This run uses the IHP SG13G2 PDK with a modified .lib file. The gates' delay, capacitance and power values were changed, so the results differ from those of the original IHP SG13G2. The other PDK files (.lef, .gds, wire RC) are unchanged.

$ cat src/rtl/analyzer_capture_sequencer_if.sv
// Register-bus port between the capture sequencer (master) and the
// analyzer register slave: write address/data/response, read address/data.
interface analyzer_capture_sequencer_if;
    logic [3:0]  M_WR_ADDR_ID;
    logic [31:0] M_WR_ADDR_ADDR;
    logic [7:0]  M_WR_ADDR_LEN;
    logic [1:0]  M_WR_ADDR_BURST;
    logic        M_WR_ADDR_VALID;
    logic        M_WR_ADDR_READY;

    logic [31:0] M_WR_DATA;
    logic [3:0]  M_WR_STRB;
    logic        M_WR_DATA_LAST;
    logic        M_WR_DATA_VALID;
    logic        M_WR_DATA_READY;

    logic [3:0]  M_WR_BACK_ID;
    logic [1:0]  M_WR_BACK_RESP;
    logic        M_WR_BACK_VALID;
    logic        M_WR_BACK_READY;

    logic [3:0]  M_RD_ADDR_ID;
    logic [31:0] M_RD_ADDR_ADDR;
    logic [7:0]  M_RD_ADDR_LEN;
    logic [1:0]  M_RD_ADDR_BURST;
    logic        M_RD_ADDR_VALID;
    logic        M_RD_ADDR_READY;

    logic [3:0]  M_RD_BACK_ID;
    logic [31:0] M_RD_DATA;
    logic [1:0]  M_RD_DATA_RESP;
    logic        M_RD_DATA_LAST;
    logic        M_RD_DATA_VALID;
    logic        M_RD_DATA_READY;

    modport master (
        output M_WR_ADDR_ID, M_WR_ADDR_ADDR, M_WR_ADDR_LEN,
        output M_WR_ADDR_BURST, M_WR_ADDR_VALID,
        input  M_WR_ADDR_READY,
        output M_WR_DATA, M_WR_STRB, M_WR_DATA_LAST, M_WR_DATA_VALID,
        input  M_WR_DATA_READY,
        input  M_WR_BACK_ID, M_WR_BACK_RESP, M_WR_BACK_VALID,
        output M_WR_BACK_READY,
        output M_RD_ADDR_ID, M_RD_ADDR_ADDR, M_RD_ADDR_LEN,
        output M_RD_ADDR_BURST, M_RD_ADDR_VALID,
        input  M_RD_ADDR_READY,
        input  M_RD_BACK_ID, M_RD_DATA, M_RD_DATA_RESP,
        input  M_RD_DATA_LAST, M_RD_DATA_VALID,
        output M_RD_DATA_READY
    );

    modport slave (
        input  M_WR_ADDR_ID, M_WR_ADDR_ADDR, M_WR_ADDR_LEN,
        input  M_WR_ADDR_BURST, M_WR_ADDR_VALID,
        output M_WR_ADDR_READY,
        input  M_WR_DATA, M_WR_STRB, M_WR_DATA_LAST, M_WR_DATA_VALID,
        output M_WR_DATA_READY,
        output M_WR_BACK_ID, M_WR_BACK_RESP, M_WR_BACK_VALID,
        input  M_WR_BACK_READY,
        input  M_RD_ADDR_ID, M_RD_ADDR_ADDR, M_RD_ADDR_LEN,
        input  M_RD_ADDR_BURST, M_RD_ADDR_VALID,
        output M_RD_ADDR_READY,
        output M_RD_BACK_ID, M_RD_DATA, M_RD_DATA_RESP,
        output M_RD_DATA_LAST, M_RD_DATA_VALID,
        input  M_RD_DATA_READY
    );
endinterface

$ cat src/rtl/analyzer_capture_sequencer.sv
// Runs one analyzer capture over the register port: config writes,
// arm, poll for trigger, poll for capture done; optional abort/disarm.
module analyzer_capture_sequencer #(
    parameter int         POLL_GAP = 16,
    parameter logic [3:0] ID       = 4'h0
) (
    input  logic        clk,
    input  logic        rstn,
    input  logic        start,
    input  logic        abort,
    input  logic [31:0] cfg_load_num,
    input  logic [31:0] cfg_pre_load_num,
    input  logic [1:0]  cfg_trig_mode,
    input  logic [47:0] cfg_op,
    input  logic        cfg_force,
    output logic        busy,
    output logic        done,
    output logic        error,
    output logic        aborted,
    output logic        trig_seen,
    analyzer_capture_sequencer_if.master m
);

    localparam int GW = (POLL_GAP > 0) ? $clog2(POLL_GAP + 1) : 1;
    localparam logic [GW-1:0] GAP_LAST =
        GW'((POLL_GAP > 0) ? POLL_GAP - 1 : 0);

    typedef enum logic [3:0] {
        S_IDLE,
        S_AW,
        S_W,
        S_B,
        S_AR,
        S_R,
        S_GAP,
        S_FIN,
        S_ERR
    } state_e;

    state_e        state_q, state_d;
    logic [2:0]    widx_q, widx_d;
    logic [2:0]    beat_q, beat_d;
    logic [GW-1:0] gap_q, gap_d;
    logic          phase_q, phase_d;
    logic          abort_q, abort_d;
    logic          disarm_q, disarm_d;
    logic          busy_q, busy_d;
    logic          done_q, done_d;
    logic          error_q, error_d;
    logic          aborted_q, aborted_d;
    logic          trig_q, trig_d;
    logic [31:0]   load_q, load_d;
    logic [31:0]   pre_q, pre_d;
    logic [1:0]    mode_q, mode_d;
    logic [47:0]   op_q, op_d;
    logic          force_q, force_d;

    logic [31:0]   w_addr;
    logic [31:0]   w_data;
    logic [2:0]    w_len;
    logic [3:0]    w_strb;
    logic          abort_req;
    logic          fin;

    // Field mux for the current write (config list or disarm)
    always_comb begin
        w_addr = '0;
        w_data = '0;
        w_len  = '0;
        w_strb = 4'hF;
        if (disarm_q) begin
            w_strb = 4'b0011;
        end else begin
            unique case (widx_q)
                3'd0: begin
                    w_addr = 32'h2;
                    w_data = load_q;
                end
                3'd1: begin
                    w_addr = 32'h3;
                    w_data = pre_q;
                end
                3'd2: begin
                    w_addr = 32'h1;
                    w_data = {30'd0, mode_q};
                end
                3'd3: begin
                    w_addr = 32'h10;
                    w_len  = 3'd7;
                    w_data = {26'd0, op_q[6*beat_q +: 6]};
                end
                default: begin
                    w_addr = 32'h0;
                    w_strb = 4'b0011;
                    w_data = force_q ? 32'h0000_0101 : 32'h0000_0001;
                end
            endcase
        end
    end

    assign abort_req = abort_q | (abort & busy_q);

    always_comb begin
        state_d   = state_q;
        widx_d    = widx_q;
        beat_d    = beat_q;
        gap_d     = gap_q;
        phase_d   = phase_q;
        abort_d   = abort_q;
        disarm_d  = disarm_q;
        busy_d    = busy_q;
        done_d    = 1'b0;
        error_d   = 1'b0;
        aborted_d = 1'b0;
        trig_d    = trig_q;
        load_d    = load_q;
        pre_d     = pre_q;
        mode_d    = mode_q;
        op_d      = op_q;
        force_d   = force_q;
        fin       = 1'b0;

        if (abort && busy_q) abort_d = 1'b1;

        unique case (state_q)
            S_IDLE: begin
                if (start) begin
                    load_d   = cfg_load_num;
                    pre_d    = cfg_pre_load_num;
                    mode_d   = cfg_trig_mode;
                    op_d     = cfg_op;
                    force_d  = cfg_force;
                    busy_d   = 1'b1;
                    trig_d   = 1'b0;
                    phase_d  = 1'b0;
                    widx_d   = '0;
                    beat_d   = '0;
                    abort_d  = 1'b0;
                    disarm_d = 1'b0;
                    state_d  = S_AW;
                end
            end
            S_AW: begin
                if (m.M_WR_ADDR_READY) begin
                    beat_d  = '0;
                    state_d = S_W;
                end
            end
            S_W: begin
                if (m.M_WR_DATA_READY) begin
                    if (beat_q == w_len) state_d = S_B;
                    else beat_d = beat_q + 3'd1;
                end
            end
            S_B: begin
                if (m.M_WR_BACK_VALID) begin
                    if (disarm_q) begin
                        aborted_d = 1'b1;
                        busy_d    = 1'b0;
                        abort_d   = 1'b0;
                        disarm_d  = 1'b0;
                        state_d   = S_IDLE;
                    end else if (m.M_WR_BACK_RESP != 2'b00) begin
                        state_d = S_ERR;
                    end else if (abort_req) begin
                        disarm_d = 1'b1;
                        state_d  = S_AW;
                    end else if (widx_q == 3'd4) begin
                        state_d = S_AR;
                    end else begin
                        widx_d  = widx_q + 3'd1;
                        state_d = S_AW;
                    end
                end
            end
            S_AR: begin
                if (m.M_RD_ADDR_READY) state_d = S_R;
            end
            S_R: begin
                if (m.M_RD_DATA_VALID && m.M_RD_DATA_LAST) begin
                    if (m.M_RD_DATA_RESP != 2'b00) begin
                        state_d = S_ERR;
                    end else begin
                        // A single status word may show trigger and done together
                        if (!phase_q) begin
                            if (!m.M_RD_DATA[0]) begin
                                trig_d  = 1'b1;
                                phase_d = 1'b1;
                                fin     = m.M_RD_DATA[24];
                            end
                        end else begin
                            fin = m.M_RD_DATA[24];
                        end
                        if (fin) begin
                            abort_d = 1'b0;
                            state_d = S_FIN;
                        end else if (abort_req) begin
                            disarm_d = 1'b1;
                            state_d  = S_AW;
                        end else if (POLL_GAP == 0) begin
                            state_d = S_AR;
                        end else begin
                            gap_d   = '0;
                            state_d = S_GAP;
                        end
                    end
                end
            end
            S_GAP: begin
                if (abort_req) begin
                    disarm_d = 1'b1;
                    state_d  = S_AW;
                end else if (gap_q == GAP_LAST) begin
                    state_d = S_AR;
                end else begin
                    gap_d = gap_q + 1'b1;
                end
            end
            S_FIN: begin
                done_d  = 1'b1;
                busy_d  = 1'b0;
                abort_d = 1'b0;
                state_d = S_IDLE;
            end
            S_ERR: begin
                error_d = 1'b1;
                busy_d  = 1'b0;
                abort_d = 1'b0;
                state_d = S_IDLE;
            end
            default: state_d = S_IDLE;
        endcase
    end

    always_ff @(posedge clk or negedge rstn) begin
        if (!rstn) begin
            state_q   <= S_IDLE;
            widx_q    <= '0;
            beat_q    <= '0;
            gap_q     <= '0;
            phase_q   <= 1'b0;
            abort_q   <= 1'b0;
            disarm_q  <= 1'b0;
            busy_q    <= 1'b0;
            done_q    <= 1'b0;
            error_q   <= 1'b0;
            aborted_q <= 1'b0;
            trig_q    <= 1'b0;
            load_q    <= '0;
            pre_q     <= '0;
            mode_q    <= '0;
            op_q      <= '0;
            force_q   <= 1'b0;
        end else begin
            state_q   <= state_d;
            widx_q    <= widx_d;
            beat_q    <= beat_d;
            gap_q     <= gap_d;
            phase_q   <= phase_d;
            abort_q   <= abort_d;
            disarm_q  <= disarm_d;
            busy_q    <= busy_d;
            done_q    <= done_d;
            error_q   <= error_d;
            aborted_q <= aborted_d;
            trig_q    <= trig_d;
            load_q    <= load_d;
            pre_q     <= pre_d;
            mode_q    <= mode_d;
            op_q      <= op_d;
            force_q   <= force_d;
        end
    end

    // Bus outputs decode from registered state only, so reset clears them at once
    assign m.M_WR_ADDR_ID    = ID;
    assign m.M_WR_ADDR_ADDR  = w_addr;
    assign m.M_WR_ADDR_LEN   = {5'd0, w_len};
    assign m.M_WR_ADDR_BURST = 2'b01;
    assign m.M_WR_ADDR_VALID = (state_q == S_AW);

    assign m.M_WR_DATA       = w_data;
    assign m.M_WR_STRB       = w_strb;
    assign m.M_WR_DATA_LAST  = (beat_q == w_len);
    assign m.M_WR_DATA_VALID = (state_q == S_W);
    assign m.M_WR_BACK_READY = (state_q == S_B);

    assign m.M_RD_ADDR_ID    = ID;
    assign m.M_RD_ADDR_ADDR  = 32'h0;
    assign m.M_RD_ADDR_LEN   = 8'd0;
    assign m.M_RD_ADDR_BURST = 2'b01;
    assign m.M_RD_ADDR_VALID = (state_q == S_AR);
    assign m.M_RD_DATA_READY = (state_q == S_R);

    assign busy      = busy_q;
    assign done      = done_q;
    assign error     = error_q;
    assign aborted   = aborted_q;
    assign trig_seen = trig_q;

    logic unused_bus;
    assign unused_bus = ^{m.M_WR_BACK_ID, m.M_RD_BACK_ID,
                          m.M_RD_DATA[31:25], m.M_RD_DATA[23:1]};

endmodule
$ cat src/flat_wrapper.sv
// flat-port wrapper written by rule: the top's interface ports become plain ports
module analyzer_capture_sequencer_flat 
#(
    parameter int         POLL_GAP = 16,
    parameter logic [3:0] ID       = 4'h0
)
  (clk, rstn, start, abort, cfg_load_num, cfg_pre_load_num, cfg_trig_mode, cfg_op, cfg_force, busy, done, error, aborted, trig_seen, m_M_WR_ADDR_ID, m_M_WR_ADDR_ADDR, m_M_WR_ADDR_LEN, m_M_WR_ADDR_BURST, m_M_WR_ADDR_VALID, m_M_WR_ADDR_READY, m_M_WR_DATA, m_M_WR_STRB, m_M_WR_DATA_LAST, m_M_WR_DATA_VALID, m_M_WR_DATA_READY, m_M_WR_BACK_ID, m_M_WR_BACK_RESP, m_M_WR_BACK_VALID, m_M_WR_BACK_READY, m_M_RD_ADDR_ID, m_M_RD_ADDR_ADDR, m_M_RD_ADDR_LEN, m_M_RD_ADDR_BURST, m_M_RD_ADDR_VALID, m_M_RD_ADDR_READY, m_M_RD_BACK_ID, m_M_RD_DATA, m_M_RD_DATA_RESP, m_M_RD_DATA_LAST, m_M_RD_DATA_VALID, m_M_RD_DATA_READY);
  analyzer_capture_sequencer_if m_i ();
  input  logic clk;
  input  logic rstn;
  input  logic start;
  input  logic abort;
  input  logic [31:0] cfg_load_num;
  input  logic [31:0] cfg_pre_load_num;
  input  logic [1:0] cfg_trig_mode;
  input  logic [47:0] cfg_op;
  input  logic cfg_force;
  output logic busy;
  output logic done;
  output logic error;
  output logic aborted;
  output logic trig_seen;
  output wire logic [$bits(m_i.M_WR_ADDR_ID)-1:0] m_M_WR_ADDR_ID;
  output wire logic [$bits(m_i.M_WR_ADDR_ADDR)-1:0] m_M_WR_ADDR_ADDR;
  output wire logic [$bits(m_i.M_WR_ADDR_LEN)-1:0] m_M_WR_ADDR_LEN;
  output wire logic [$bits(m_i.M_WR_ADDR_BURST)-1:0] m_M_WR_ADDR_BURST;
  output wire logic [$bits(m_i.M_WR_ADDR_VALID)-1:0] m_M_WR_ADDR_VALID;
  input wire logic [$bits(m_i.M_WR_ADDR_READY)-1:0] m_M_WR_ADDR_READY;
  output wire logic [$bits(m_i.M_WR_DATA)-1:0] m_M_WR_DATA;
  output wire logic [$bits(m_i.M_WR_STRB)-1:0] m_M_WR_STRB;
  output wire logic [$bits(m_i.M_WR_DATA_LAST)-1:0] m_M_WR_DATA_LAST;
  output wire logic [$bits(m_i.M_WR_DATA_VALID)-1:0] m_M_WR_DATA_VALID;
  input wire logic [$bits(m_i.M_WR_DATA_READY)-1:0] m_M_WR_DATA_READY;
  input wire logic [$bits(m_i.M_WR_BACK_ID)-1:0] m_M_WR_BACK_ID;
  input wire logic [$bits(m_i.M_WR_BACK_RESP)-1:0] m_M_WR_BACK_RESP;
  input wire logic [$bits(m_i.M_WR_BACK_VALID)-1:0] m_M_WR_BACK_VALID;
  output wire logic [$bits(m_i.M_WR_BACK_READY)-1:0] m_M_WR_BACK_READY;
  output wire logic [$bits(m_i.M_RD_ADDR_ID)-1:0] m_M_RD_ADDR_ID;
  output wire logic [$bits(m_i.M_RD_ADDR_ADDR)-1:0] m_M_RD_ADDR_ADDR;
  output wire logic [$bits(m_i.M_RD_ADDR_LEN)-1:0] m_M_RD_ADDR_LEN;
  output wire logic [$bits(m_i.M_RD_ADDR_BURST)-1:0] m_M_RD_ADDR_BURST;
  output wire logic [$bits(m_i.M_RD_ADDR_VALID)-1:0] m_M_RD_ADDR_VALID;
  input wire logic [$bits(m_i.M_RD_ADDR_READY)-1:0] m_M_RD_ADDR_READY;
  input wire logic [$bits(m_i.M_RD_BACK_ID)-1:0] m_M_RD_BACK_ID;
  input wire logic [$bits(m_i.M_RD_DATA)-1:0] m_M_RD_DATA;
  input wire logic [$bits(m_i.M_RD_DATA_RESP)-1:0] m_M_RD_DATA_RESP;
  input wire logic [$bits(m_i.M_RD_DATA_LAST)-1:0] m_M_RD_DATA_LAST;
  input wire logic [$bits(m_i.M_RD_DATA_VALID)-1:0] m_M_RD_DATA_VALID;
  output wire logic [$bits(m_i.M_RD_DATA_READY)-1:0] m_M_RD_DATA_READY;
  assign m_M_WR_ADDR_ID = m_i.M_WR_ADDR_ID;
  assign m_M_WR_ADDR_ADDR = m_i.M_WR_ADDR_ADDR;
  assign m_M_WR_ADDR_LEN = m_i.M_WR_ADDR_LEN;
  assign m_M_WR_ADDR_BURST = m_i.M_WR_ADDR_BURST;
  assign m_M_WR_ADDR_VALID = m_i.M_WR_ADDR_VALID;
  assign m_i.M_WR_ADDR_READY = m_M_WR_ADDR_READY;
  assign m_M_WR_DATA = m_i.M_WR_DATA;
  assign m_M_WR_STRB = m_i.M_WR_STRB;
  assign m_M_WR_DATA_LAST = m_i.M_WR_DATA_LAST;
  assign m_M_WR_DATA_VALID = m_i.M_WR_DATA_VALID;
  assign m_i.M_WR_DATA_READY = m_M_WR_DATA_READY;
  assign m_i.M_WR_BACK_ID = m_M_WR_BACK_ID;
  assign m_i.M_WR_BACK_RESP = m_M_WR_BACK_RESP;
  assign m_i.M_WR_BACK_VALID = m_M_WR_BACK_VALID;
  assign m_M_WR_BACK_READY = m_i.M_WR_BACK_READY;
  assign m_M_RD_ADDR_ID = m_i.M_RD_ADDR_ID;
  assign m_M_RD_ADDR_ADDR = m_i.M_RD_ADDR_ADDR;
  assign m_M_RD_ADDR_LEN = m_i.M_RD_ADDR_LEN;
  assign m_M_RD_ADDR_BURST = m_i.M_RD_ADDR_BURST;
  assign m_M_RD_ADDR_VALID = m_i.M_RD_ADDR_VALID;
  assign m_i.M_RD_ADDR_READY = m_M_RD_ADDR_READY;
  assign m_i.M_RD_BACK_ID = m_M_RD_BACK_ID;
  assign m_i.M_RD_DATA = m_M_RD_DATA;
  assign m_i.M_RD_DATA_RESP = m_M_RD_DATA_RESP;
  assign m_i.M_RD_DATA_LAST = m_M_RD_DATA_LAST;
  assign m_i.M_RD_DATA_VALID = m_M_RD_DATA_VALID;
  assign m_M_RD_DATA_READY = m_i.M_RD_DATA_READY;
  analyzer_capture_sequencer #(.POLL_GAP(POLL_GAP), .ID(ID)) u_core (.clk(clk), .rstn(rstn), .start(start), .abort(abort), .cfg_load_num(cfg_load_num), .cfg_pre_load_num(cfg_pre_load_num), .cfg_trig_mode(cfg_trig_mode), .cfg_op(cfg_op), .cfg_force(cfg_force), .busy(busy), .done(done), .error(error), .aborted(aborted), .trig_seen(trig_seen), .m(m_i));
endmodule
$ cat config.mk
export PLATFORM = ihp-sg13g2
export DESIGN_NAME = analyzer_capture_sequencer_flat
export DESIGN_NICKNAME = d
export VERILOG_FILES = /design/src/rtl/analyzer_capture_sequencer_if.sv /design/src/rtl/analyzer_capture_sequencer.sv /design/src/flat_wrapper.sv
export SDC_FILE = /design/constraint.sdc
export NUM_CORES = 1
export LEC_CHECK = 0
export ABC_AREA = 1
export BUFFER_PORTS_ARGS = -buffer_cell sg13g2_buf_2
export CAP_MARGIN = 30
export CORE_UTILIZATION = 49
export CTS_CLUSTER_SIZE = 5
export DETAILED_ROUTE_END_ITERATION = 7
export GPL_TIMING_DRIVEN = 0
export HOLD_SLACK_MARGIN = 0.12
export LIB_FILES = /design/modified/sg13g2_stdcell_typ_1p20V_25C.lib
export PLACE_DENSITY = 0.79
export SLEW_MARGIN = 40
export SYNTH_ARGS = -nofsm -noshare
export SYNTH_HDL_FRONTEND = slang
export SYNTH_SLANG_ARGS = --single-unit
export TNS_END_PERCENT = 1
$ cat constraint.sdc
create_clock -name clk -period 4.5 [get_ports clk]
set_input_delay 0.225 -clock clk [delete_from_list [all_inputs] [get_ports clk]]
set_output_delay 0.225 -clock clk [all_outputs]
set_load 0.1 [all_outputs]
$ cat ihp-sg13g2_excerpts/config.mk
# Some lines of ihp-sg13g2/config.mk
# The design's config.mk overrides what is set with ?=.
export DONT_USE_CELLS += \
sg13g2_lgcp_1 \
sg13g2_sighold \
sg13g2_slgcp_1 \
sg13g2_dfrbp_2
export MIN_ROUTING_LAYER    ?= Metal2
export MAX_ROUTING_LAYER    ?= Metal5
$ cat ihp-sg13g2_excerpts/tech.lef
# Some lines of ihp-sg13g2/lef/sg13g2_tech.lef
LAYER Metal1
  TYPE ROUTING ;
  DIRECTION HORIZONTAL ;
  PITCH 0.42 ;
  WIDTH 0.16 ;
END Metal1
LAYER Metal2
  TYPE ROUTING ;
  DIRECTION VERTICAL ;
  PITCH 0.48 ;
  WIDTH 0.20 ;
END Metal2
LAYER Metal3
  TYPE ROUTING ;
  DIRECTION HORIZONTAL ;
  PITCH 0.42 ;
  WIDTH 0.20 ;
END Metal3
LAYER Metal4
  TYPE ROUTING ;
  DIRECTION VERTICAL ;
  PITCH 0.48 ;
  WIDTH 0.20 ;
END Metal4
LAYER Metal5
  TYPE ROUTING ;
  DIRECTION HORIZONTAL ;
  PITCH 0.42 ;
  WIDTH 0.20 ;
END Metal5
# Some lines of ihp-sg13g2/lef/sg13g2_stdcell.lef
SITE CoreSite
  CLASS CORE ;
  SIZE 0.48 BY 3.78 ;
END CoreSite
$ cat ihp-sg13g2_excerpts/setRC.tcl
# Some lines of ihp-sg13g2/setRC.tcl
# kohm/um and pF/um, for estimates until the routed wires are extracted.
set_layer_rc -layer Metal2 -resistance 2.53519E-03 -capacitance 1.69121E-04
set_layer_rc -layer Metal3 -resistance 1.54329E-03 -capacitance 1.82832E-04
set_layer_rc -layer Metal4 -resistance 6.31424E-04 -capacitance 1.66454E-04
set_layer_rc -layer Metal5 -resistance 6.84051E-04 -capacitance 8.57431E-05
set_wire_rc -signal -resistance 2.07259E-03 -capacitance 1.73072E-04
set_wire_rc -clock -resistance 2.48603E-03 -capacitance 1.44812E-04
$ cat ihp-sg13g2_excerpts/modified/cells.lib
/* Modified .lib (not the original IHP SG13G2 values) */
/* An excerpt, not the whole library; the values are the modified ones that the flow read. Cells:
   for some kinds of gate, the type with the most instances after synthesis of run 1. Some cells of
   the worst setup path after layout of run 1 are included. Some of that path's arcs have their
   delay table, with only the index points near the path's slews and loads. The other tables are
   samples, cut to their first index points. Other cells, attributes and tables are omitted. */
/* /design/modified/sg13g2_stdcell_typ_1p20V_25C.lib (modified) */
library (sg13g2_stdcell_typ_1p20V_25C) {
  delay_model : table_lookup;
  capacitive_load_unit (1,pf);
  leakage_power_unit : "1pW";
  time_unit : "1ns";
  voltage_unit : "1V";
  nom_voltage : 1.2;
  power_lut_template (POWER_7x7ds1) {
    variable_1 : input_transition_time;
    variable_2 : total_output_net_capacitance;
  }
  lu_table_template (TIMING_DELAY_7x7ds1) {
    variable_1 : input_net_transition;
    variable_2 : total_output_net_capacitance;
  }
  power_lut_template (passive_POWER_7x1ds1) {
    variable_1 : input_transition_time;
  }
  cell (sg13g2_a21oi_1) {
    area : 9.072;
    cell_leakage_power : 64.1071;
    pin (Y) {
      direction : "output";
      function : "!((A1*A2)+B1)";
      max_capacitance : 0.3;
      timing () {
        related_pin : "A1";
        timing_sense : negative_unate;
        timing_type : combinational;
        cell_rise (TIMING_DELAY_7x7ds1) {
          index_1 ("0.0186, 0.0966");
          index_2 ("0.001, 0.0234, 0.039");
          values ( \
            "0.0511321, 0.194786, 0.292922", \
            "0.0791861, 0.230167, 0.328765" \
          );
        }
      }
    }
    pin (A1) {
      direction : "input";
      capacitance : 0.00343587;
    }
    pin (A2) {
      direction : "input";
      capacitance : 0.00347642;
    }
    pin (B1) {
      direction : "input";
      capacitance : 0.00328125;
    }
  }
  cell (sg13g2_and2_1) {
    area : 9.072;
    cell_leakage_power : 147.243;
    pin (X) {
      direction : "output";
      function : "(A*B)";
      max_capacitance : 0.3;
      timing () {
        related_pin : "A";
        timing_sense : positive_unate;
        timing_type : combinational;
        cell_rise (TIMING_DELAY_7x7ds1) {
          index_1 ("0.0186, 0.0966, 0.174");
          index_2 ("0.001, 0.0234");
          values ( \
            "0.110054, 0.224236", \
            "0.163489, 0.279287", \
            "0.198554, 0.315724" \
          );
        }
      }
    }
    pin (A) {
      direction : "input";
      capacitance : 0.00216118;
    }
    pin (B) {
      direction : "input";
      capacitance : 0.0021557;
    }
  }
  cell (sg13g2_buf_1) {
    area : 7.2576;
    cell_leakage_power : 78.3251;
    pin (X) {
      direction : "output";
      function : "A";
      max_capacitance : 0.3;
    }
    pin (A) {
      direction : "input";
      capacitance : 0.00176544;
    }
  }
  cell (sg13g2_dfrbpq_1) {
    area : 48.9888;
    cell_leakage_power : 464.57;
    pin (Q) {
      direction : "output";
      function : "IQ";
      max_capacitance : 0.3;
      timing () {
        related_pin : "CLK";
        timing_sense : non_unate;
        timing_type : rising_edge;
        cell_rise (TIMING_DELAY_7x7ds1) {
          index_1 ("0.0186, 0.0966");
          index_2 ("0.001, 0.0234, 0.039");
          values ( \
            "0.165691, 0.234849, 0.280764", \
            "0.205516, 0.275284, 0.321322" \
          );
        }
      }
    }
    pin (CLK) {
      direction : "input";
      capacitance : 0.00213265;
      internal_power () {
        rise_power (passive_POWER_7x1ds1) {
          index_1 ("0.0186, 0.0966, 0.174");
          values ( \
            "0.0193319, 0.0186559, 0.0187021" \
          );
        }
      }
    }
    pin (D) {
      direction : "input";
      capacitance : 0.00109311;
    }
    pin (RESET_B) {
      direction : "input";
      capacitance : 0.00391673;
    }
    ff (IQ,IQN) {
      clear : "RESET_B'";
      clocked_on : "CLK";
      next_state : "D";
    }
  }
  cell (sg13g2_dlygate4sd3_1) {
    area : 16.3296;
    pin (X) {
      direction : "output";
      function : "A";
      max_capacitance : 0.3;
      timing () {
        related_pin : "A";
        timing_sense : positive_unate;
        timing_type : combinational;
        cell_fall (TIMING_DELAY_7x7ds1) {
          index_1 ("0.0186, 0.0966");
          index_2 ("0.001, 0.0234, 0.039");
          values ( \
            "0.696324, 0.847881, 0.92446", \
            "0.780026, 0.931536, 1.00711" \
          );
        }
      }
    }
    pin (A) {
      direction : "input";
      capacitance : 0.00117137;
    }
  }
  cell (sg13g2_inv_1) {
    area : 5.4432;
    cell_leakage_power : 58.593;
    pin (Y) {
      direction : "output";
      function : "!(A)";
      max_capacitance : 0.3;
      timing () {
        related_pin : "A";
        timing_sense : negative_unate;
        timing_type : combinational;
        cell_rise (TIMING_DELAY_7x7ds1) {
          index_1 ("0.0186, 0.0966, 0.174");
          index_2 ("0.001, 0.0234, 0.039");
          values ( \
            "0.0255002, 0.105272, 0.15889", \
            "0.0493934, 0.15795, 0.213704", \
            "0.0613295, 0.199677, 0.261934" \
          );
        }
      }
    }
    pin (A) {
      direction : "input";
      capacitance : 0.00278143;
    }
  }
  cell (sg13g2_mux2_1) {
    area : 18.144;
    cell_leakage_power : 174.901;
    pin (X) {
      direction : "output";
      function : "(!S*A0)+(S*A1)";
      max_capacitance : 0.3;
      timing () {
        related_pin : "A0";
        timing_sense : positive_unate;
        timing_type : combinational;
        cell_rise (TIMING_DELAY_7x7ds1) {
          index_1 ("0.0186, 0.0966, 0.174");
          index_2 ("0.001, 0.0234");
          values ( \
            "0.0777625, 0.147273", \
            "0.112718, 0.182556", \
            "0.136505, 0.207222" \
          );
        }
      }
      internal_power () {
        related_pin : "S";
        rise_power (POWER_7x7ds1) {
          index_1 ("0.0186, 0.0966, 0.174");
          index_2 ("0.001, 0.0234");
          values ( \
            "0.00925831, 0.00964652", \
            "0.00916514, 0.00953366", \
            "0.00913331, 0.00942962" \
          );
        }
      }
    }
    pin (A0) {
      direction : "input";
      capacitance : 0.00311422;
    }
    pin (A1) {
      direction : "input";
      capacitance : 0.00323076;
    }
    pin (S) {
      direction : "input";
      capacitance : 0.00565635;
    }
  }
  cell (sg13g2_nand2_1) {
    area : 7.2576;
    cell_leakage_power : 67.4338;
    pin (Y) {
      direction : "output";
      function : "!(A*B)";
      max_capacitance : 0.3;
      internal_power () {
        related_pin : "B";
        rise_power (POWER_7x7ds1) {
          index_1 ("0.0186, 0.0966, 0.174");
          index_2 ("0.001, 0.0234");
          values ( \
            "0.00195651, 0.00210449", \
            "0.0018035, 0.00196796", \
            "0.00192019, 0.0019061" \
          );
        }
      }
    }
    pin (A) {
      direction : "input";
      capacitance : 0.00271277;
    }
    pin (B) {
      direction : "input";
      capacitance : 0.00279943;
    }
  }
  cell (sg13g2_nand2b_1) {
    area : 9.072;
    pin (Y) {
      direction : "output";
      function : "!(!A_N*B)";
      max_capacitance : 0.3;
      timing () {
        related_pin : "B";
        timing_sense : negative_unate;
        timing_type : combinational;
        cell_fall (TIMING_DELAY_7x7ds1) {
          index_1 ("0.0966, 0.174, 0.3294");
          index_2 ("0.001, 0.0234");
          values ( \
            "0.0746263, 0.204919", \
            "0.0920196, 0.242574", \
            "0.114689, 0.304719" \
          );
        }
      }
    }
    pin (A_N) {
      direction : "input";
      capacitance : 0.00210765;
    }
    pin (B) {
      direction : "input";
      capacitance : 0.00284385;
    }
  }
  cell (sg13g2_nand3_1) {
    area : 9.072;
    pin (Y) {
      direction : "output";
      function : "!(A*B*C)";
      max_capacitance : 0.3;
      timing () {
        related_pin : "A";
        timing_sense : negative_unate;
        timing_type : combinational;
        cell_fall (TIMING_DELAY_7x7ds1) {
          index_1 ("0.0186, 0.0966");
          index_2 ("0.001, 0.0234, 0.039");
          values ( \
            "0.0535941, 0.219896, 0.333433", \
            "0.0846931, 0.264839, 0.379022" \
          );
        }
      }
    }
    pin (A) {
      direction : "input";
      capacitance : 0.00270698;
    }
    pin (B) {
      direction : "input";
      capacitance : 0.00282892;
    }
    pin (C) {
      direction : "input";
      capacitance : 0.00280042;
    }
  }
  cell (sg13g2_nor2_1) {
    area : 7.2576;
    cell_leakage_power : 82.9235;
    pin (Y) {
      direction : "output";
      function : "!(A+B)";
      max_capacitance : 0.3;
      timing () {
        related_pin : "B";
        timing_sense : negative_unate;
        timing_type : combinational;
        cell_rise (TIMING_DELAY_7x7ds1) {
          index_1 ("0.0186, 0.0966");
          index_2 ("0.001, 0.0234");
          values ( \
            "0.0499756, 0.236716", \
            "0.0822288, 0.286495" \
          );
        }
      }
    }
    pin (A) {
      direction : "input";
      capacitance : 0.0035576;
    }
    pin (B) {
      direction : "input";
      capacitance : 0.0034153;
    }
  }
  cell (sg13g2_o21ai_1) {
    area : 9.072;
    cell_leakage_power : 88.648;
    pin (Y) {
      direction : "output";
      function : "!((A1+A2)*B1)";
      max_capacitance : 0.3;
      timing () {
        related_pin : "A1";
        timing_sense : negative_unate;
        timing_type : combinational;
        cell_rise (TIMING_DELAY_7x7ds1) {
          index_1 ("0.0186, 0.0966, 0.174");
          index_2 ("0.001, 0.0234");
          values ( \
            "0.127667, 0.427128", \
            "0.182115, 0.489021", \
            "0.217518, 0.541991" \
          );
        }
      }
    }
    pin (A1) {
      direction : "input";
      capacitance : 0.00276467;
    }
    pin (A2) {
      direction : "input";
      capacitance : 0.00273929;
    }
    pin (B1) {
      direction : "input";
      capacitance : 0.0026319;
    }
  }
  cell (sg13g2_tiehi) {
    area : 7.2576;
    cell_leakage_power : 38.3236;
    pin (L_HI) {
      direction : "output";
      function : "1";
    }
  }
  cell (sg13g2_xnor2_1) {
    area : 14.5152;
    cell_leakage_power : 97.3835;
    pin (Y) {
      direction : "output";
      function : "!(A^B)";
      max_capacitance : 0.3;
      timing () {
        related_pin : "A";
        timing_sense : non_unate;
        timing_type : combinational;
        cell_rise (TIMING_DELAY_7x7ds1) {
          index_1 ("0.0186, 0.0966");
          index_2 ("0.001, 0.0234");
          values ( \
            "0.0571159, 0.195736", \
            "0.0860347, 0.229512" \
          );
        }
      }
    }
    pin (A) {
      direction : "input";
      capacitance : 0.00421634;
    }
    pin (B) {
      direction : "input";
      capacitance : 0.00381623;
    }
  }
}
(results with the modified .lib)
Word-level counts from Yosys, hierarchy flattened
Cells that the tools add are included.
{"block": "classes", "n_addsub": 3, "n_mul": 1, "n_eq_ne": 35, "shifts": 1, "mux": 86, "bitwise_logic": 2, "n_reduce_logical": 23}
{"operator": "32-bit one-hot mux with 4 select lines", "count": 1}
{"operator": "4-bit 2-to-1 mux", "count": 16}
{"operator": "48-bit by 7-bit indexed part select with 6-bit output", "count": 1}
{"operator": "3-bit 2-to-1 mux", "count": 13}
{"operator": "1-bit 2-to-1 mux", "count": 37}
{"operator": "5-bit 2-to-1 mux", "count": 7}
{"operator": "32-bit 2-to-1 mux", "count": 1}
{"operator": "2-bit != test, second input constant", "count": 15}
{"operator": "4-bit one-hot mux with 7 select lines", "count": 1}
{"operator": "5-bit one-hot mux with 4 select lines", "count": 1}
{"operator": "4-bit by 3-bit equality test with 1-bit output, second input constant", "count": 4}
{"operator": "7-bit AND reduction", "count": 2}
{"operator": "6-bit AND reduction", "count": 2}
{"operator": "2-bit by 1-bit != test with 1-bit output, second input constant", "count": 5}
{"operator": "5-bit one-hot mux with 2 select lines", "count": 1}
{"operator": "2-bit nonzero test", "count": 5}
{"operator": "9-bit 2-to-1 mux", "count": 1}
{"operator": "3-bit one-hot mux with 3 select lines", "count": 1}
{"operator": "4-bit by 2-bit equality test with 1-bit output, second input constant", "count": 2}
{"operator": "1-bit one-hot mux with 4 select lines", "count": 2}
{"operator": "4-bit AND reduction", "count": 2}
{"operator": "8-bit AND reduction", "count": 1}
{"operator": "3-bit by 1-bit adder with 3-bit output, second input constant", "count": 2}
{"operator": "3-bit by 2-bit equality test with 1-bit output, second input constant", "count": 2}
{"operator": "23 further kinds", "count": 26}
{"block": "word_totals", "regBits": 138, "inputBits": 169, "output_inout_bits": 139}

Depth between registers and ports, before layout
Gate-level depths: netlist of run 1.
{"block": "depth", "ltp_word": 9, "depth_mapped": 12, "mapped_depth_nobuf": 11}

Worst setup path before layout of run 1
Ideal clock, no wire load.
{"block": "synth_timing", "path_type": "register -> register", "from": "register u_core.widx_q[2]", "to": "register u_core.beat_q[0]", "setup_time_ns": 0.129, "arrival_ns": 3.011, "slack_ns": 1.360, "path_stages_with_launch": 12, "cell_sequence": "dfrbpq_1 > buf_8 > nor2_1 > nand2_2 > inv_1 > nand2_1 > nand2_1 > inv_1 > nand2_1 > nand2_2 > nand2_1 > nand2_1"}
{"block": "synth_via", "elab_chain_len": 6}
{"element": "from (decl)", "line": "analyzer_capture_sequencer.sv:41", "text": "logic [2:0] widx_q, widx_d;"}
{"element": "from (signal assigned)", "line": "analyzer_capture_sequencer.sv:256", "text": "widx_q <= widx_d;"}
{"element": "3-bit by 2-bit equality test with 1-bit output", "line": "analyzer_capture_sequencer.sv:74", "text": "unique case (widx_q)"}
{"element": "3-bit 2-to-1 mux", "line": "analyzer_capture_sequencer.sv:74"}
{"element": "3-bit 2-to-1 mux", "line": "analyzer_capture_sequencer.sv:71", "text": "if (disarm_q) begin"}
{"element": "3-bit equality test"}
{"element": "net m_M_WR_DATA_LAST", "line": "flat_wrapper.sv:31", "text": "output wire logic [$bits(m_i.M_WR_DATA_LAST)-1:0] m_M_WR_DATA_LAST;"}
{"element": "2-bit != test (no source line)"}
{"element": "5-bit AND reduction (no source line)"}
{"element": "to (signal assigned)", "line": "analyzer_capture_sequencer.sv:257", "text": "beat_q <= beat_d;"}
{"element": "to (decl)", "line": "analyzer_capture_sequencer.sv:42", "text": "logic [2:0] beat_q, beat_d;"}
The timed path passes the listed nets, and every way through them passes these cells.
A chain may end at the register's enable or synchronous reset.

Worst setup path after layout of run 1
{"block": "layout_timing", "from": "input m_M_RD_DATA_RESP[1]", "to": "register u_core.phase_q"}
{"block": "layout_via", "elab_chain_len": 3}
{"element": "from (decl)", "line": "flat_wrapper.sv:46", "text": "input wire logic [$bits(m_i.M_RD_DATA_RESP)-1:0] m_M_RD_DATA_RESP;"}
{"element": "2-bit nonzero test", "line": "analyzer_capture_sequencer.sv:181", "text": "if (m.M_RD_DATA_RESP != 2'b00) begin"}
{"element": "2-bit != test (no source line)"}
{"element": "4-bit AND reduction (no source line)"}
{"element": "to (signal assigned)", "line": "analyzer_capture_sequencer.sv:259", "text": "phase_q <= phase_d;"}
{"element": "to (decl)", "line": "analyzer_capture_sequencer.sv:44", "text": "logic phase_q, phase_d;"}
Every way passes these cells.

Cells and area after synthesis of run 1, for the excerpt's cell types
{"cell_type": "nand2_1", "count": 170, "total_area_um2": 1233.8}
{"cell_type": "dfrbpq_1", "count": 138, "total_area_um2": 6760.5}
{"cell_type": "mux2_1", "count": 105, "total_area_um2": 1905.1}
{"cell_type": "buf_1", "count": 97, "total_area_um2": 704.0}
{"cell_type": "a21oi_1", "count": 67, "total_area_um2": 607.8}
{"cell_type": "inv_1", "count": 53, "total_area_um2": 288.5}
{"cell_type": "nand3_1", "count": 28, "total_area_um2": 254.0}
{"cell_type": "nor2_1", "count": 26, "total_area_um2": 188.7}
{"cell_type": "o21ai_1", "count": 14, "total_area_um2": 127.0}
{"cell_type": "nand2b_1", "count": 11, "total_area_um2": 99.8}
{"cell_type": "xnor2_1", "count": 2, "total_area_um2": 29.0}
{"cell_type": "and2_1", "count": 1, "total_area_um2": 9.1}
{"cell_type": "tiehi", "count": 1, "total_area_um2": 7.3}
{"cell_type": "other types (16)", "count": 92, "total_area_um2": 1618.4}
{"cell_type": "all cells", "count": 805, "total_area_um2": 13832.9}

Slew, load and delay along the final worst setup path of run 1
With extracted wires. A load is pins plus wire; the timer also models wire resistance, so a delay can differ from the table's value at that load.
{"block": "layout_launch", "path_type": "input -> register", "input_arrival_ns": 0.2250}
{"cell_type": "dlygate4sd3_1", "pins": "A to X", "edges": "fall to fall", "input_wire_delay_ns": 0.0000, "input_slew_ns": 0.0001, "fanout": 1, "output_load_pF": 0.0069, "arc_delay_ns": 0.7161}
{"cell_type": "buf_2", "pins": "A to X", "edges": "fall to fall", "input_wire_delay_ns": 0.0001, "input_slew_ns": 0.0922, "fanout": 1, "output_load_pF": 0.0044, "arc_delay_ns": 0.1939}
{"cell_type": "nor2_1", "pins": "B to Y", "edges": "fall to rise", "input_wire_delay_ns": 0.0000, "input_slew_ns": 0.0446, "fanout": 1, "output_load_pF": 0.0067, "arc_delay_ns": 0.1097}
{"cell_type": "dlygate4sd3_1", "pins": "A to X", "edges": "rise to rise", "input_wire_delay_ns": 0.0001, "input_slew_ns": 0.1054, "fanout": 3, "output_load_pF": 0.0157, "arc_delay_ns": 0.8539}
{"cell_type": "nand2b_1", "pins": "A_N to Y", "edges": "rise to rise", "input_wire_delay_ns": 0.0002, "input_slew_ns": 0.1593, "fanout": 3, "output_load_pF": 0.0099, "arc_delay_ns": 0.1572}
{"cell_type": "nand3_1", "pins": "A to Y", "edges": "rise to fall", "input_wire_delay_ns": 0.0001, "input_slew_ns": 0.0764, "fanout": 1, "output_load_pF": 0.0017, "arc_delay_ns": 0.0823}
{"cell_type": "dlygate4sd3_1", "pins": "A to X", "edges": "fall to fall", "input_wire_delay_ns": 0.0000, "input_slew_ns": 0.0610, "fanout": 1, "output_load_pF": 0.0055, "arc_delay_ns": 0.7721}
{"cell_type": "a21oi_1", "pins": "B1 to Y", "edges": "fall to rise", "input_wire_delay_ns": 0.0000, "input_slew_ns": 0.0848, "fanout": 3, "output_load_pF": 0.0132, "arc_delay_ns": 0.1569}
{"cell_type": "nand2b_1", "pins": "B to Y", "edges": "rise to fall", "input_wire_delay_ns": 0.0001, "input_slew_ns": 0.1503, "fanout": 1, "output_load_pF": 0.0015, "arc_delay_ns": 0.0901}
{"cell_type": "dlygate4sd3_1", "pins": "A to X", "edges": "fall to fall", "input_wire_delay_ns": 0.0000, "input_slew_ns": 0.0475, "fanout": 1, "output_load_pF": 0.0046, "arc_delay_ns": 0.7518}
{"cell_type": "a21oi_1", "pins": "A1 to Y", "edges": "fall to rise", "input_wire_delay_ns": 0.0000, "input_slew_ns": 0.0803, "fanout": 1, "output_load_pF": 0.0024, "arc_delay_ns": 0.0828}
{"cell_type": "dlygate4sd3_1", "pins": "A to X", "edges": "rise to rise", "input_wire_delay_ns": 0.0000, "input_slew_ns": 0.0553, "fanout": 1, "output_load_pF": 0.0031, "arc_delay_ns": 0.7207}
{"block": "layout_capture", "arrival_ns": 4.9132, "t_required_ns": 5.0991, "slack_ns": 0.1859}

(results with the modified .lib)
==> summary by stage, run 1 <==
Cells and area
The net count of the finished layout is 1478. The share of final-layout standard cells stronger than drive strength 1 is 0.233. The relative area change from synthesis to final layout is 46.5%. The count of filler cells inserted in the layout is about 1100. Summing all multi-input logic gate instances after layout gives 5060 sq um.

The footprint of the flip-flops and latches is roughly 6800 sq um. The final core utilization is 0.727. The number of diodes added for antenna fixing is 0.

Worst setup path
The kind of capture point of the worst setup path is a flop. The data arrival at the endpoint of the critical path is ~4.9 ns. The critical setup path kind is input pin to flop. The data required time of the critical path is a little over 5 ns. The worst setup path is launched from an input pin. The largest fanout of any net on the critical path is 3.

Clocking
After clock tree synthesis, the flow added hold-fix buffers numbering roughly 130. Counting along the longest clock path gives a buffer depth of 3. The source-to-sink clock delay at the later pin of the worst-skew pair is approximately 0.74 ns. The clock sink count is between 100 and 150. TritonCTS built the clock tree.

After clock tree synthesis, the setup repair step added 0 buffers. The number of buffers created by CTS is ~50. The count of cells resized by post-cts repair is 0. The H-tree depth is 5.

Clock-pin slew was measured on the worst setup and hold paths at 0.05 ns. In this run the clock root is driven by a sg13g2_buf_8.

STA
The number of failing hold endpoints at the final stage is 0. The max-slew violation count was 0. The sum of negative setup slack is 0 ns. Setup repair after global routing left no endpoint under its margin. The measured slew at the worst slew-check pin is about 0.67 ns. Headroom to the max-slew limit came out at 0.733. The total setup violations reported at the end of the flow is 0.

Static timing analysis puts the maximum clock frequency at 0.232 GHz. The number of max-fanout violations in the final report is 1. Hold is met by approximately 0.14 ns.

The share of the clock period used by the worst path after layout is 0.959. The worst path needs 4.31 ns of the cycle, external delays included. For the final database, setup skew stands at roughly 0.014 ns.

Placed design
The count of buffers added on input and output ports is about 180. The post-detailed-placement half-perimeter wirelength is roughly 27 mm. At the end of routability-driven placement, the weighted congestion stood at 0.669.

Route
The number of detailed-routing iterations run before antenna repair is 4. After detailed routing, the number of remaining DRC violations is 0. Wires add up to 37.5 mm. The detailed-route vias per instance is about 5.4.

Once detail routing completed, the nets flagged for antenna violations numbered 0. The post-detailed-route wirelength per cell is between 20 and 30 um. The number of vias after detailed routing is about 7200. In this run, the number of DRC markers left after iteration 0 of detailed routing was 432.

GRT
The initial antenna violation count is 0. The overall track demand over capacity in global routing is 0.120. The first-pass GRT wire length is 55.2 mm. The number of global-route vias before repair came to 7181.

Entering global routing, the biggest net connects 17 pins. The global route total overflow is 0.

Logic synthesis
The synthesized netlist contains 29 unique library cells. After synthesis the netlist holds a flip-flop and latch count of around 140. The fraction of the yosys area taken by sequential cells is 0.489.

Dividing the synthesized area by the synthesized cell count gives 17.2 sq um. The synthesized instance count is 805. The mapped netlist covers about 14000 sq um. For this run, the number of Yosys warnings is 1.

Power and ir drop
For this design the ratio of total power to cell area is 504 nW/um^2. The analysis attributes to net switching a power of 2.43 mW. The share of total power dissipated in the clock network is 0.238. The combinational fraction of design power is 0.330. For this design the static power due to leakage is approximately 500 nW. The internal power of the cells is around 8 mW. Across the VDD grid, the largest voltage drop is roughly 7.6 mV. The share of total power dissipated in sequential elements is 0.432. Of the total power, the share spent switching nets is 0.238.

Status
The flow ran to the end, but the final reports show violations. The checks that failed: max-fanout violations.

Die
In this run the standard cell core region covers around 28000 sq um. The die covers between 40000 and 50000 sq um. The floorplan step set the die width to slightly above 200 um. The number of top-level pins is ~300. During tapcell insertion the tool placed 0 well taps. The floorplan step set the die height to between 200 and 250 um.

For this configuration, the core starts out at a cell density of 0.496. Row generation in the floorplan step produced 44 rows.

Worst hold path
In this run the worst hold path is classified as input pin to asynchronous set/reset pin.

Run
The number of violations of the max-capacitance limit is 0.
-- cells in the mapped netlist --
cell	n	area share
sg13g2_buf_16	14	0.046
sg13g2_tiehi	1	0.00052
sg13g2_o21ai_1	14	0.0092
sg13g2_nand4_1	5	0.0039
sg13g2_a22oi_1	1	0.00078
sg13g2_nor2b_1	3	0.0020
sg13g2_and2_1	1	0.00066
sg13g2_mux2_1	105	0.14
sg13g2_buf_8	10	0.017
sg13g2_dfrbpq_1	138	0.49
sg13g2_buf_2	4	0.0026
sg13g2_buf_1	97	0.051
sg13g2_nand2_1	170	0.089
sg13g2_tielo	1	0.00052
sg13g2_nand3b_1	7	0.0064
sg13g2_a21o_1	2	0.0018
sg13g2_xnor2_1	2	0.0021
sg13g2_inv_1	53	0.021
sg13g2_nor3_2	1	0.0012
sg13g2_nand2_2	15	0.012
sg13g2_nor3_1	3	0.0020
sg13g2_buf_4	4	0.0042
sg13g2_nor2_1	26	0.014
sg13g2_a21oi_1	67	0.044
sg13g2_nor2_2	14	0.011
sg13g2_inv_2	5	0.0026
sg13g2_nand2b_1	11	0.0072
sg13g2_nand3_1	28	0.018
sg13g2_a221oi_1	3	0.0031
-- area by class of cell --
cell class / count / share of cell area
buffer: 129 / 0.0824
clock buffer: 59 / 0.0787
inverter: 58 / 0.0160
multi-input combinational: 478 / 0.250
sequential: 138 / 0.334
tie: 88 / 0.0315
timing repair buffer: 367 / 0.208
-- cell families (layout without fill, tap and decap cells) --
kind of cell           after synthesis  in the layout  share of synthesized area
AND/OR/NAND/NOR                    284            284                      0.167
buffers and inverters              187            613                      0.144
other                                2             88                    0.00105
XOR/XNOR                             2              2                    0.00210
flip-flops                         138            138                      0.489
multiplexers                       105            105                      0.138
AO/OA/AOI/OAI                       87             87                     0.0589
-- power by group through the flow --
stage	Sequential [mW]	Clock (mW)	Combinational [mW]
finish	4.42	2.43	3.37
global route	4.45	2.50	3.53
CTS	4.41	2.43	3.33
detailed placement	4.45	0	3.16
global placement	4.46	0	3.04
floorplan	4.40	0	2.43
-- state kept, by name (all words and copies together), names as in the netlist, 2 cells and up --
signal,count
u_core.state_q,4
u_core.beat_q,3
u_core.mode_q,2
u_core.gap_q,5
u_core.widx_q,3
u_core.load_q,32
u_core.pre_q,32
u_core.op_q,48
-- layout by cell type (no fill, tap or decap), types with 2 or more instances in the layout --
cell	instances
sg13g2_buf_4	4
sg13g2_nor2b_1	3
sg13g2_nor2_2	14
sg13g2_mux2_1	105
sg13g2_xnor2_1	2
sg13g2_buf_16	30
sg13g2_buf_8	43
sg13g2_a221oi_1	3
sg13g2_buf_1	149
sg13g2_nand2_2	15
sg13g2_nand4_1	5
sg13g2_tiehi	4
sg13g2_buf_2	195
sg13g2_o21ai_1	14
sg13g2_a21o_1	2
sg13g2_nor2_1	26
sg13g2_nor3_1	3
sg13g2_dlygate4sd3_1	134
sg13g2_tielo	84
sg13g2_inv_2	5
sg13g2_nand2b_1	11
sg13g2_a21oi_1	67
sg13g2_dfrbpq_1	138
sg13g2_nand3b_1	7
sg13g2_nand3_1	28
sg13g2_inv_1	53
sg13g2_nand2_1	170
-- through the flow --
stage | total power, mW | worst slack, ns | cells | instance area, sq um
CTS | 10.2 | 0.340 | 1317 | 20300
global route | 10.5 | 0.0805 | 1317 | 20300
global placement | 7.51 | 1.26 | 1072 | 16100
finish | 10.2 | 0.186 | 1317 | 20300
detailed placement | 7.61 | 1.59 | 1124 | 16500
floorplan | 6.83 | 1.36 | 891 | 14500
-- metal layers --
metal   wire, um  GRT usage  share of wire
Metal2     20500      0.317           0.55
Metal3     15400      0.173           0.41
Metal4      1640    0.00757          0.044
Metal5        36          0        0.00096
-- critical path: stages --
cell and delay [ns]:
sg13g2_dlygate4sd3_1 0.72, sg13g2_buf_2 0.19, sg13g2_nor2_1 0.11, sg13g2_dlygate4sd3_1 0.85, sg13g2_nand2b_1 0.16, sg13g2_nand3_1 0.08
sg13g2_dlygate4sd3_1 0.77, sg13g2_a21oi_1 0.16, sg13g2_nand2b_1 0.09, sg13g2_dlygate4sd3_1 0.75, sg13g2_a21oi_1 0.08, sg13g2_dlygate4sd3_1 0.72
-- final timing paths --
path | from | to | slack, ns | cells past startpoint
worst min register to register | u_core.load_q[2] | u_core.load_q[2] | 0.33 | 2
worst max register to register | u_core.state_q[1] | u_core.phase_q | 1.01 | 12
worst max-delay path | m_M_RD_DATA_RESP[1] | u_core.phase_q | 0.19 | 12
min in group clk | m_M_WR_BACK_RESP[0] | u_core.state_q[3] | 0.19 | 4
worst min-delay path | rstn | u_core.pre_q[3] | 0.14 | 2
max in group asynchronous | rstn | u_core.op_q[28] | 3.20 | 4
(Power assumes the default switching activity.)
==> run 2, diff against run 1 <==
Settings changed: CORE_ASPECT_RATIO set to 1.5.
(results with the modified .lib)
==> summary by stage, run 2 (synthesized netlist as in run 1, its figures left out) <==
Cells and area
In the layout the commonest cells are sg13g2_buf_2 (195), sg13g2_nand2_1 (170), sg13g2_buf_1 (150). The number of diodes added for antenna fixing is 0 (unchanged). The most common cell after layout, fill and taps aside is sg13g2_buf_2.

The flip-flop count of the largest register, all copies and words added was 48 (unchanged). In the final layout, the registers with the most flip-flops are u_core.op_q (48), u_core.load_q (32), u_core.pre_q (32). The share of final-layout standard cells stronger than drive strength 1 is 0.233 (-0.000353). The final instance area was 20300 sq um (+0.12%). The relative area change from synthesis to final layout is 46.6%. The count of filler cells inserted in the layout is 1141 (+0.97%). The number of standard cells in the final layout excluding fillers is 1319 (+0.15%). Counting flops per register, the top entry is u_core.op_q. The net count of the finished layout is 1480 (+0.14%).

Clocking
The TritonCTS clock tree is built. The clock root buffer master is sg13g2_buf_8. The clock-pin transition on the worst setup and hold timing paths is 0.05 ns (about the same). The clock sink count is 138 (unchanged). The number of buffers created by CTS came to 49 (unchanged). The count of cells resized by post-cts repair is 0 (unchanged). The H-tree depth is 5 (unchanged). The maximum clock path buffer count came to 3 (unchanged).

The source-to-sink clock delay at the later pin of the worst-skew pair is 0.74 ns (about the same).

Worst setup path
The endpoint identified for the worst register-to-register timing path is u_core.phase_q. STA classifies the critical path endpoint as a primary output. The worst-case register-to-register setup slack came to 0.91 ns (-0.10 ns). The highest cell delay on the worst timing path is 0.53 ns (-0.32 ns). The data arrival at the endpoint of the critical path is 3.76 ns (-1.15 ns).

STA classifies the critical path startpoint as a flop. Tracing the worst setup path back leads to its startpoint at u_core.widx_q[1]. Traced cell by cell, the critical path runs through buf_8 > buf_1 > nor2_1 > nand2_2 > inv_2 > buf_8 > buf_1 > nand2_1 > a21oi_1 > buf_2. The data required time of the critical path is 4.28 ns (-0.82 ns).

The largest fanout of any net on the critical path is 8 (+5). The largest individual stage delay along the critical path comes from the cell sg13g2_buf_2. The combined buffer and inverter count along the critical path was 6 (unchanged).

The count of cells along the worst register-to-register path is 12 (unchanged). The startpoint identified for the worst register-to-register timing path is u_core.state_q[1]. The family with the most delay on the worst path is buffers and inverters.

The critical path is of the flop to primary output type.

Power and ir drop
The power density of the placed cells is 505 nW/um^2 (+0.20%). The power consumption is 10.3 mW (+0.32%). The combinational fraction of design power is 0.331 (about the same). The maximum VDD drop is 6.82 mV (-9.9%).

The leakage power figure came to 490 nW (+0.50%). The reported net switching power is 2.46 mW (+1.5%). The switching power share of the total is 0.240 (+0.00276). The portion of total power attributed to sequential cells was 0.431 (about the same).

The internal power of the cells is 7.79 mW (about the same). The clock network fraction of total power is 0.238 (about the same).

Route
The routed wire length on Metal3 is 15.9 mm (+3.3%). The total routed wire length on the Metal2 layer was 20.3 mm (-0.69%). The detailed-route wire length is 38.4 mm (+2.3%). The number of detailed-routing iterations run before antenna repair is 5 (+1). The count of nets left with antenna violations after detail routing was 0 (unchanged). The number of vias after detailed routing is 7217 (+0.61%). The count of routing violations after the opening detailed-route iteration is 542 (+25%). The sum of Metal4 wire segment lengths after detailed routing was 2.17 mm (+32%). The number of remaining DRC errors is 0 (unchanged).

The post-detailed-route wirelength per cell is 29.1 um (+2.1%). The detailed-route vias per instance was 5.47 (+0.46%).

GRT
The pin count of the biggest net entering global routing is 17 (unchanged). The overall track demand over capacity in global routing is 0.122 (+0.00252). The Metal4 layer usage reported by global route is 0.0121 (+0.00453).

The peak-usage layer in the global routing report is Metal2. The Metal2 usage is 0.319 (+0.00230). The Metal3 demand-to-capacity share in global routing came to 0.173 (about the same). The global route total overflow is 0 (unchanged). The initial antenna violation count was 0 (unchanged).

The number of global-route vias before repair came to 7387 (+2.9%). The first-pass GRT wire length is 56.4 mm (+2.2%).

Die
The floorplan die width is 172 um (-15%). The y dimension of the die is 241 um (+19%). The core footprint was 27900 sq um (+0.22%).

The well-tap cell count is 0 (unchanged). The number of top-level pins came to 308 (unchanged). The effective utilization at floorplan came to 0.495 (-0.00110).

The die area is 41500 sq um (+0.59%). The site row count came to 54 (+23%).

STA
The setup slack of the critical path after layout was 0.511 ns (+0.326 ns). The number of max-fanout violations in the final report came to 1 (unchanged). The worst max-slew margin expressed relative to the limit is 0.714 (-0.0191). The sum of negative setup slack was 0 ns (unchanged). Setup repair after global routing left no endpoint under its margin. The post-route clock skew came to 0.0120 ns (-0.00193 ns). The number of failing hold endpoints at the final stage was 0 (unchanged). The max-slew violation count is 0 (unchanged). The measured slew at the worst slew-check pin is 0.717 ns (+0.0480 ns). The highest attainable clock frequency is 0.251 GHz (+8.2%). The total setup violations reported at the end of the flow is 0 (unchanged). The post-layout minimum cycle time is 3.99 ns (-0.326 ns).

The share of the clock period used by the worst path after layout came to 0.886 (-0.0724).

Run
The number of violations of the max-capacitance limit was 0 (unchanged).

Placed design
The cell area reported after detailed placement is 16500 sq um (about the same). The post-detailed-placement half-perimeter wirelength is 26.2 mm (-2.5%). The port buffer count is 181 (unchanged). The final estimated routing congestion in global placement is 0.554 (-17%). The number of placed instances, taps included is 1125 (+0.089%). The pre-CTS setup slack came to 1.49 ns (-0.102 ns).

Worst hold path
The tightest min-delay check is of the input pin to flop type. The path with the worst hold slack has its endpoint at u_core.trig_seen. In this run the most critical hold path is launched from m_M_RD_DATA_VALID. The worst hold path depth is 7.

Status
The final reports fail on max-fanout violations. The flow ran to the end, but the final reports show violations.
==> run 2: worst reg2reg max path, stage by stage (launching register included) <==
cell	delay [ns]
sg13g2_dfrbpq_1	0.21
sg13g2_buf_16	0.16
sg13g2_inv_1	0.06
sg13g2_nand2_2	0.07
sg13g2_nor2_2	0.18
sg13g2_nand2b_1	0.14
sg13g2_dlygate4sd3_1	0.83
sg13g2_nand3_1	0.08
sg13g2_a21oi_1	0.10
sg13g2_nand2b_1	0.08
sg13g2_dlygate4sd3_1	0.73
sg13g2_a21oi_1	0.07
sg13g2_dlygate4sd3_1	0.74
==> run 2: power by group through the flow <==
| stage | clock network [mW] | registers (mW) | logic, mW |
|---|---|---|---|
| after floorplan | 0 | 4.40 | 2.43 |
| after global placement | 0 | 4.46 | 3.05 |
| after detailed placement | 0 | 4.44 | 3.17 |
| after CTS | 2.44 | 4.41 | 3.34 |
| after global routing | 2.51 | 4.46 | 3.55 |
| final | 2.44 | 4.42 | 3.39 |
==> run 2: layer usage <==
| metal | share of wire | up-vias |
|---|---|---|
| Metal4 | 0.056 | 2 |
| Metal2 | 0.53 | 3372 |
| Metal3 | 0.41 | 263 |
| Metal5 | 0.00026 | - |
| Metal1 | - | 3580 |
==> run 2: timing repair <==
item | 4_1_cts | 5_1_grt
endpoints found under the setup margin | 0 | 0
endpoints found under the hold margin | 129 | 0
hold buffers | 135 | 0
setup buffers | 0 | 0
==> run 2: how the worst max path moves through the flow <==
stage                                  end  slack (ns)  cells past startpoint
final                      m_M_WR_DATA[24]        0.51                     10
after detailed placement    m_M_WR_DATA[5]        1.49                     10
after floorplan           u_core.beat_q[0]        1.36                     11
after global placement     u_core.gap_q[1]        1.30                      1
after global routing       m_M_WR_DATA[24]        0.27                     10
after CTS                   m_M_WR_DATA[5]        0.65                     10
==> run 2: cell type report <==
| type | instances | area, sq um | share of cell area |
|---|---|---|---|
| repair buffers | 369 | 4230 | 0.209 |
| inverters | 58 | 325 | 0.0160 |
| clock buffers | 59 | 1590 | 0.0786 |
| plain buffers | 129 | 1670 | 0.0823 |
| flip-flops and latches | 138 | 6760 | 0.333 |
| multi-input cells | 478 | 5060 | 0.250 |
| tie cells | 88 | 639 | 0.0315 |
==> run 2: metrics by stage <==
| step | util | hold slack [ns] |
|---|---|---|
| floorplan | - | 0.297 |
| detailed placement | 0.590 | 0.310 |
| CTS | 0.726 | 0.126 |
| finish | 0.726 | 0.156 |
| global placement | 0.577 | 0.307 |
| global route | 0.726 | 0.168 |
==> run 3, diff against run 2 <==
Settings changed: CORE_UTILIZATION 49 to 46, PLACE_DENSITY 0.79 to not set, PLACE_DENSITY_LB_ADDON set to 0.08.
Clock period 4.5 ns to 3.2 ns, I/O delays scaled along.
(results with the modified .lib)
==> summary by stage, run 3 (synthesized netlist as in run 1, its figures left out) <==
GRT
The pin count of the biggest net entering global routing is 17 (unchanged). The first-pass GRT wire length is 53.3 mm (-5.4%). The global route total overflow is 0 (unchanged). The number of global-route vias before repair is 7179 (-2.8%). The overall track demand over capacity in global routing was 0.110 (-0.0129). The initial antenna violation count came to 0 (unchanged).

Clocking
The source-to-sink clock delay at the later pin of the worst-skew pair came to 0.74 ns (about the same). The clock-pin transition on the worst setup and hold timing paths was 0.05 ns (about the same). The clock root buffer master is sg13g2_buf_8. The maximum clock path buffer count is 3 (unchanged). The number of buffers created by CTS is 49 (unchanged).

TritonCTS built the clock tree. The clock sink count is 138 (unchanged). The H-tree depth is 5 (unchanged).

Power and ir drop
The leakage power figure is 533 nW (+8.8%). The power consumption is 15.0 mW (+46%). The maximum VDD drop was 12.5 mV (+84%).

The power density of the placed cells came to 721 nW/um^2 (+43%).

STA
The measured slew at the worst slew-check pin is 0.731 ns (+0.0147 ns). The post-route clock skew came to 0.0113 ns (-0.000686 ns). Dividing the final minimum period by the clock period gives 0.947. The number of max-fanout violations in the final report is 1 (unchanged). The worst max-slew margin expressed relative to the limit is 0.708 (-0.00585). The post-layout minimum cycle time is slightly above 3 ns.

The setup slack of the critical path after layout is 0.169 ns (-0.342 ns). The max-slew violation count came to 0 (unchanged). The total setup violations reported at the end of the flow is 0 (unchanged). The number of failing hold endpoints at the final stage is 0 (unchanged). The highest attainable clock frequency is between 0.3 and 0.4 GHz.

Status
The checks that failed: max-fanout violations. The flow ran to the end, but the final reports show violations.

Placed design
The port buffer count is 181 (unchanged). The final estimated routing congestion in global placement is 0.565 (+2.0%). The pre-CTS setup slack is 0.295 ns (-1.19 ns).

The post-detailed-placement half-perimeter wirelength is 26.5 mm (+1.3%). The number of placed instances, taps included is 1124 (-0.089%).

Run
The number of violations of the max-capacitance limit is 0 (unchanged).

Die
The number of top-level pins is 308 (unchanged). The site row count is 55 (+1.9%). The well-tap cell count is 0 (unchanged).

The y dimension of the die came to 247 um (+2.7%). The die area came to 43700 sq um (+5.4%). The core footprint came to 29300 sq um (+5.1%). The floorplan die width is 177 um (+2.6%). The effective utilization at floorplan is 0.471 (-0.0239).

Cells and area
The most flop-heavy register is u_core.op_q. From synthesis to final layout, the design area changed by 50.1%. In the layout the commonest cells are sg13g2_buf_2 (178), sg13g2_nand2_1 (170), sg13g2_buf_1 (141), sg13g2_dlygate4sd3_1 (141), sg13g2_dfrbpq_1 (138).

In the final layout, the registers with the most flip-flops are u_core.op_q (48), u_core.load_q (32), u_core.pre_q (32). The share of final-layout standard cells stronger than drive strength 1 was 0.240 (+0.00707). The count of filler cells inserted in the layout is 1275 (+12%). The flip-flop count of the largest register, all copies and words added was 48 (unchanged). The number of standard cells in the final layout excluding fillers is 1326 (+0.53%). The number of diodes added for antenna fixing is 0 (unchanged).

The final core utilization is 0.708 (-0.0188). The net count of the finished layout came to 1487 (+0.47%). The most common cell after layout, fill and taps aside is sg13g2_buf_2.

Route
The number of detailed-routing iterations run before antenna repair is 4 (-1). The number of vias after detailed routing is 6785 (-6.0%). The count of routing violations after the opening detailed-route iteration was 366 (-32%). The post-detailed-route wirelength per cell was 26.9 um (-7.6%). The detailed-route vias per instance is 5.12 (-6.5%).

The number of remaining DRC errors came to 0 (unchanged). The detailed-route wire length is 35.7 mm (-7.1%). The count of nets left with antenna violations after detail routing is 0 (unchanged).

Worst setup path
The count of cells along the worst register-to-register path is 12 (unchanged). The data required time of the critical path came to 3.04 ns (-1.24 ns). The largest fanout of any net on the critical path is 8 (unchanged). The data arrival at the endpoint of the critical path came to 2.87 ns (-0.89 ns). The worst setup path is captured at a primary output. STA classifies the critical path startpoint as a flop. In this run the critical register-to-register path is launched from u_core.state_q[1].

The critical setup path kind is flop to primary output. The worst-case register-to-register setup slack was 0.27 ns (-0.64 ns). The worst register-to-register path ends at u_core.state_q[0].

Worst hold path
The worst min-delay path category is input pin to flop. The worst hold path depth came to 8 (+1). The origin of the worst min-delay path is m_M_RD_DATA_LAST. For hold timing, the worst endpoint is u_core.trig_seen.
-- run 3: cell count changes in the layout (fill, tap and decap cells not counted) --
cell                  before  now
sg13g2_dlygate4sd2_1       0    1
sg13g2_nor2_2             14   16
sg13g2_dlygate4sd3_1     135  141
sg13g2_buf_1             150  141
sg13g2_buf_2             195  178
sg13g2_buf_8              43   65
sg13g2_nor2_1             26   24
sg13g2_buf_4               4    8
-- run 3: where the power goes --
group          switching, mW  total (mW)  internal (mW)
Combinational           2.60        5.37           2.78
Sequential             0.262        6.19           5.93
Clock                  0.537        3.40           2.87
-- run 3: area by class of cell --
| type | instances | area, sq um | share of cell area |
|---|---|---|---|
| clock buffers | 59 | 1590 | 0.0768 |
| multi-input cells | 478 | 5070 | 0.244 |
| plain buffers | 129 | 1680 | 0.0811 |
| tie cells | 88 | 639 | 0.0308 |
| repair buffers | 376 | 4690 | 0.226 |
| flip-flops and latches | 138 | 6760 | 0.326 |
| inverters | 58 | 325 | 0.0156 |
-- run 3: worst max-delay path, stage by stage, from the launching register on --
cell	delay, ns
sg13g2_dfrbpq_1	0.20
sg13g2_buf_8	0.14
sg13g2_buf_4	0.20
sg13g2_nor2_2	0.17
sg13g2_nand2_2	0.17
sg13g2_inv_2	0.20
sg13g2_buf_8	0.24
sg13g2_buf_2	0.27
sg13g2_nand2_1	0.14
sg13g2_a21oi_1	0.13
sg13g2_buf_8	0.29
-- run 3: metrics by stage --
step | hold WS (ns) | TNS (ns) | cell area, sq um
CTS | 0.130 | 0 | 20700
finish | 0.163 | 0 | 20800
global route | 0.168 | -0.00758 | 20800
floorplan | 0.263 | 0 | 14500
detailed placement | 0.315 | 0 | 16500
global placement | 0.304 | -2.54 | 16100
-- run 3: layer usage --
layer	vias up	share of wire	GRT usage	wire length, um
Metal3	134	0.44	0.168	15600
Metal5	-	0.000028	0	1
Metal2	3060	0.54	0.279	19300
Metal4	2	0.023	0.00203	832
Metal1	3589	-	-	-
-- run 3: repair_timing --
item                                    4_1_cts  5_1_grt
endpoints found under the setup margin       27       27
hold endpoints to repair                    133        0
setup buffers                                 1        0
pin swaps                                     1        0
hold buffers                                142        0
gates resized for setup                      47       12
-- run 3: worst max-delay path by stage --
stage,start,endpoint,cells after the start
floorplan,u_core.widx_q[2],u_core.beat_q[0],11
global placement,rstn,u_core.op_q[39],1
detailed placement,u_core.state_q[1],u_core.load_q[18],10
CTS,u_core.beat_q[0],m_M_WR_DATA[1],10
global route,u_core.widx_q[1],m_M_WR_DATA[19],10
finish,u_core.widx_q[1],m_M_WR_DATA[20],10
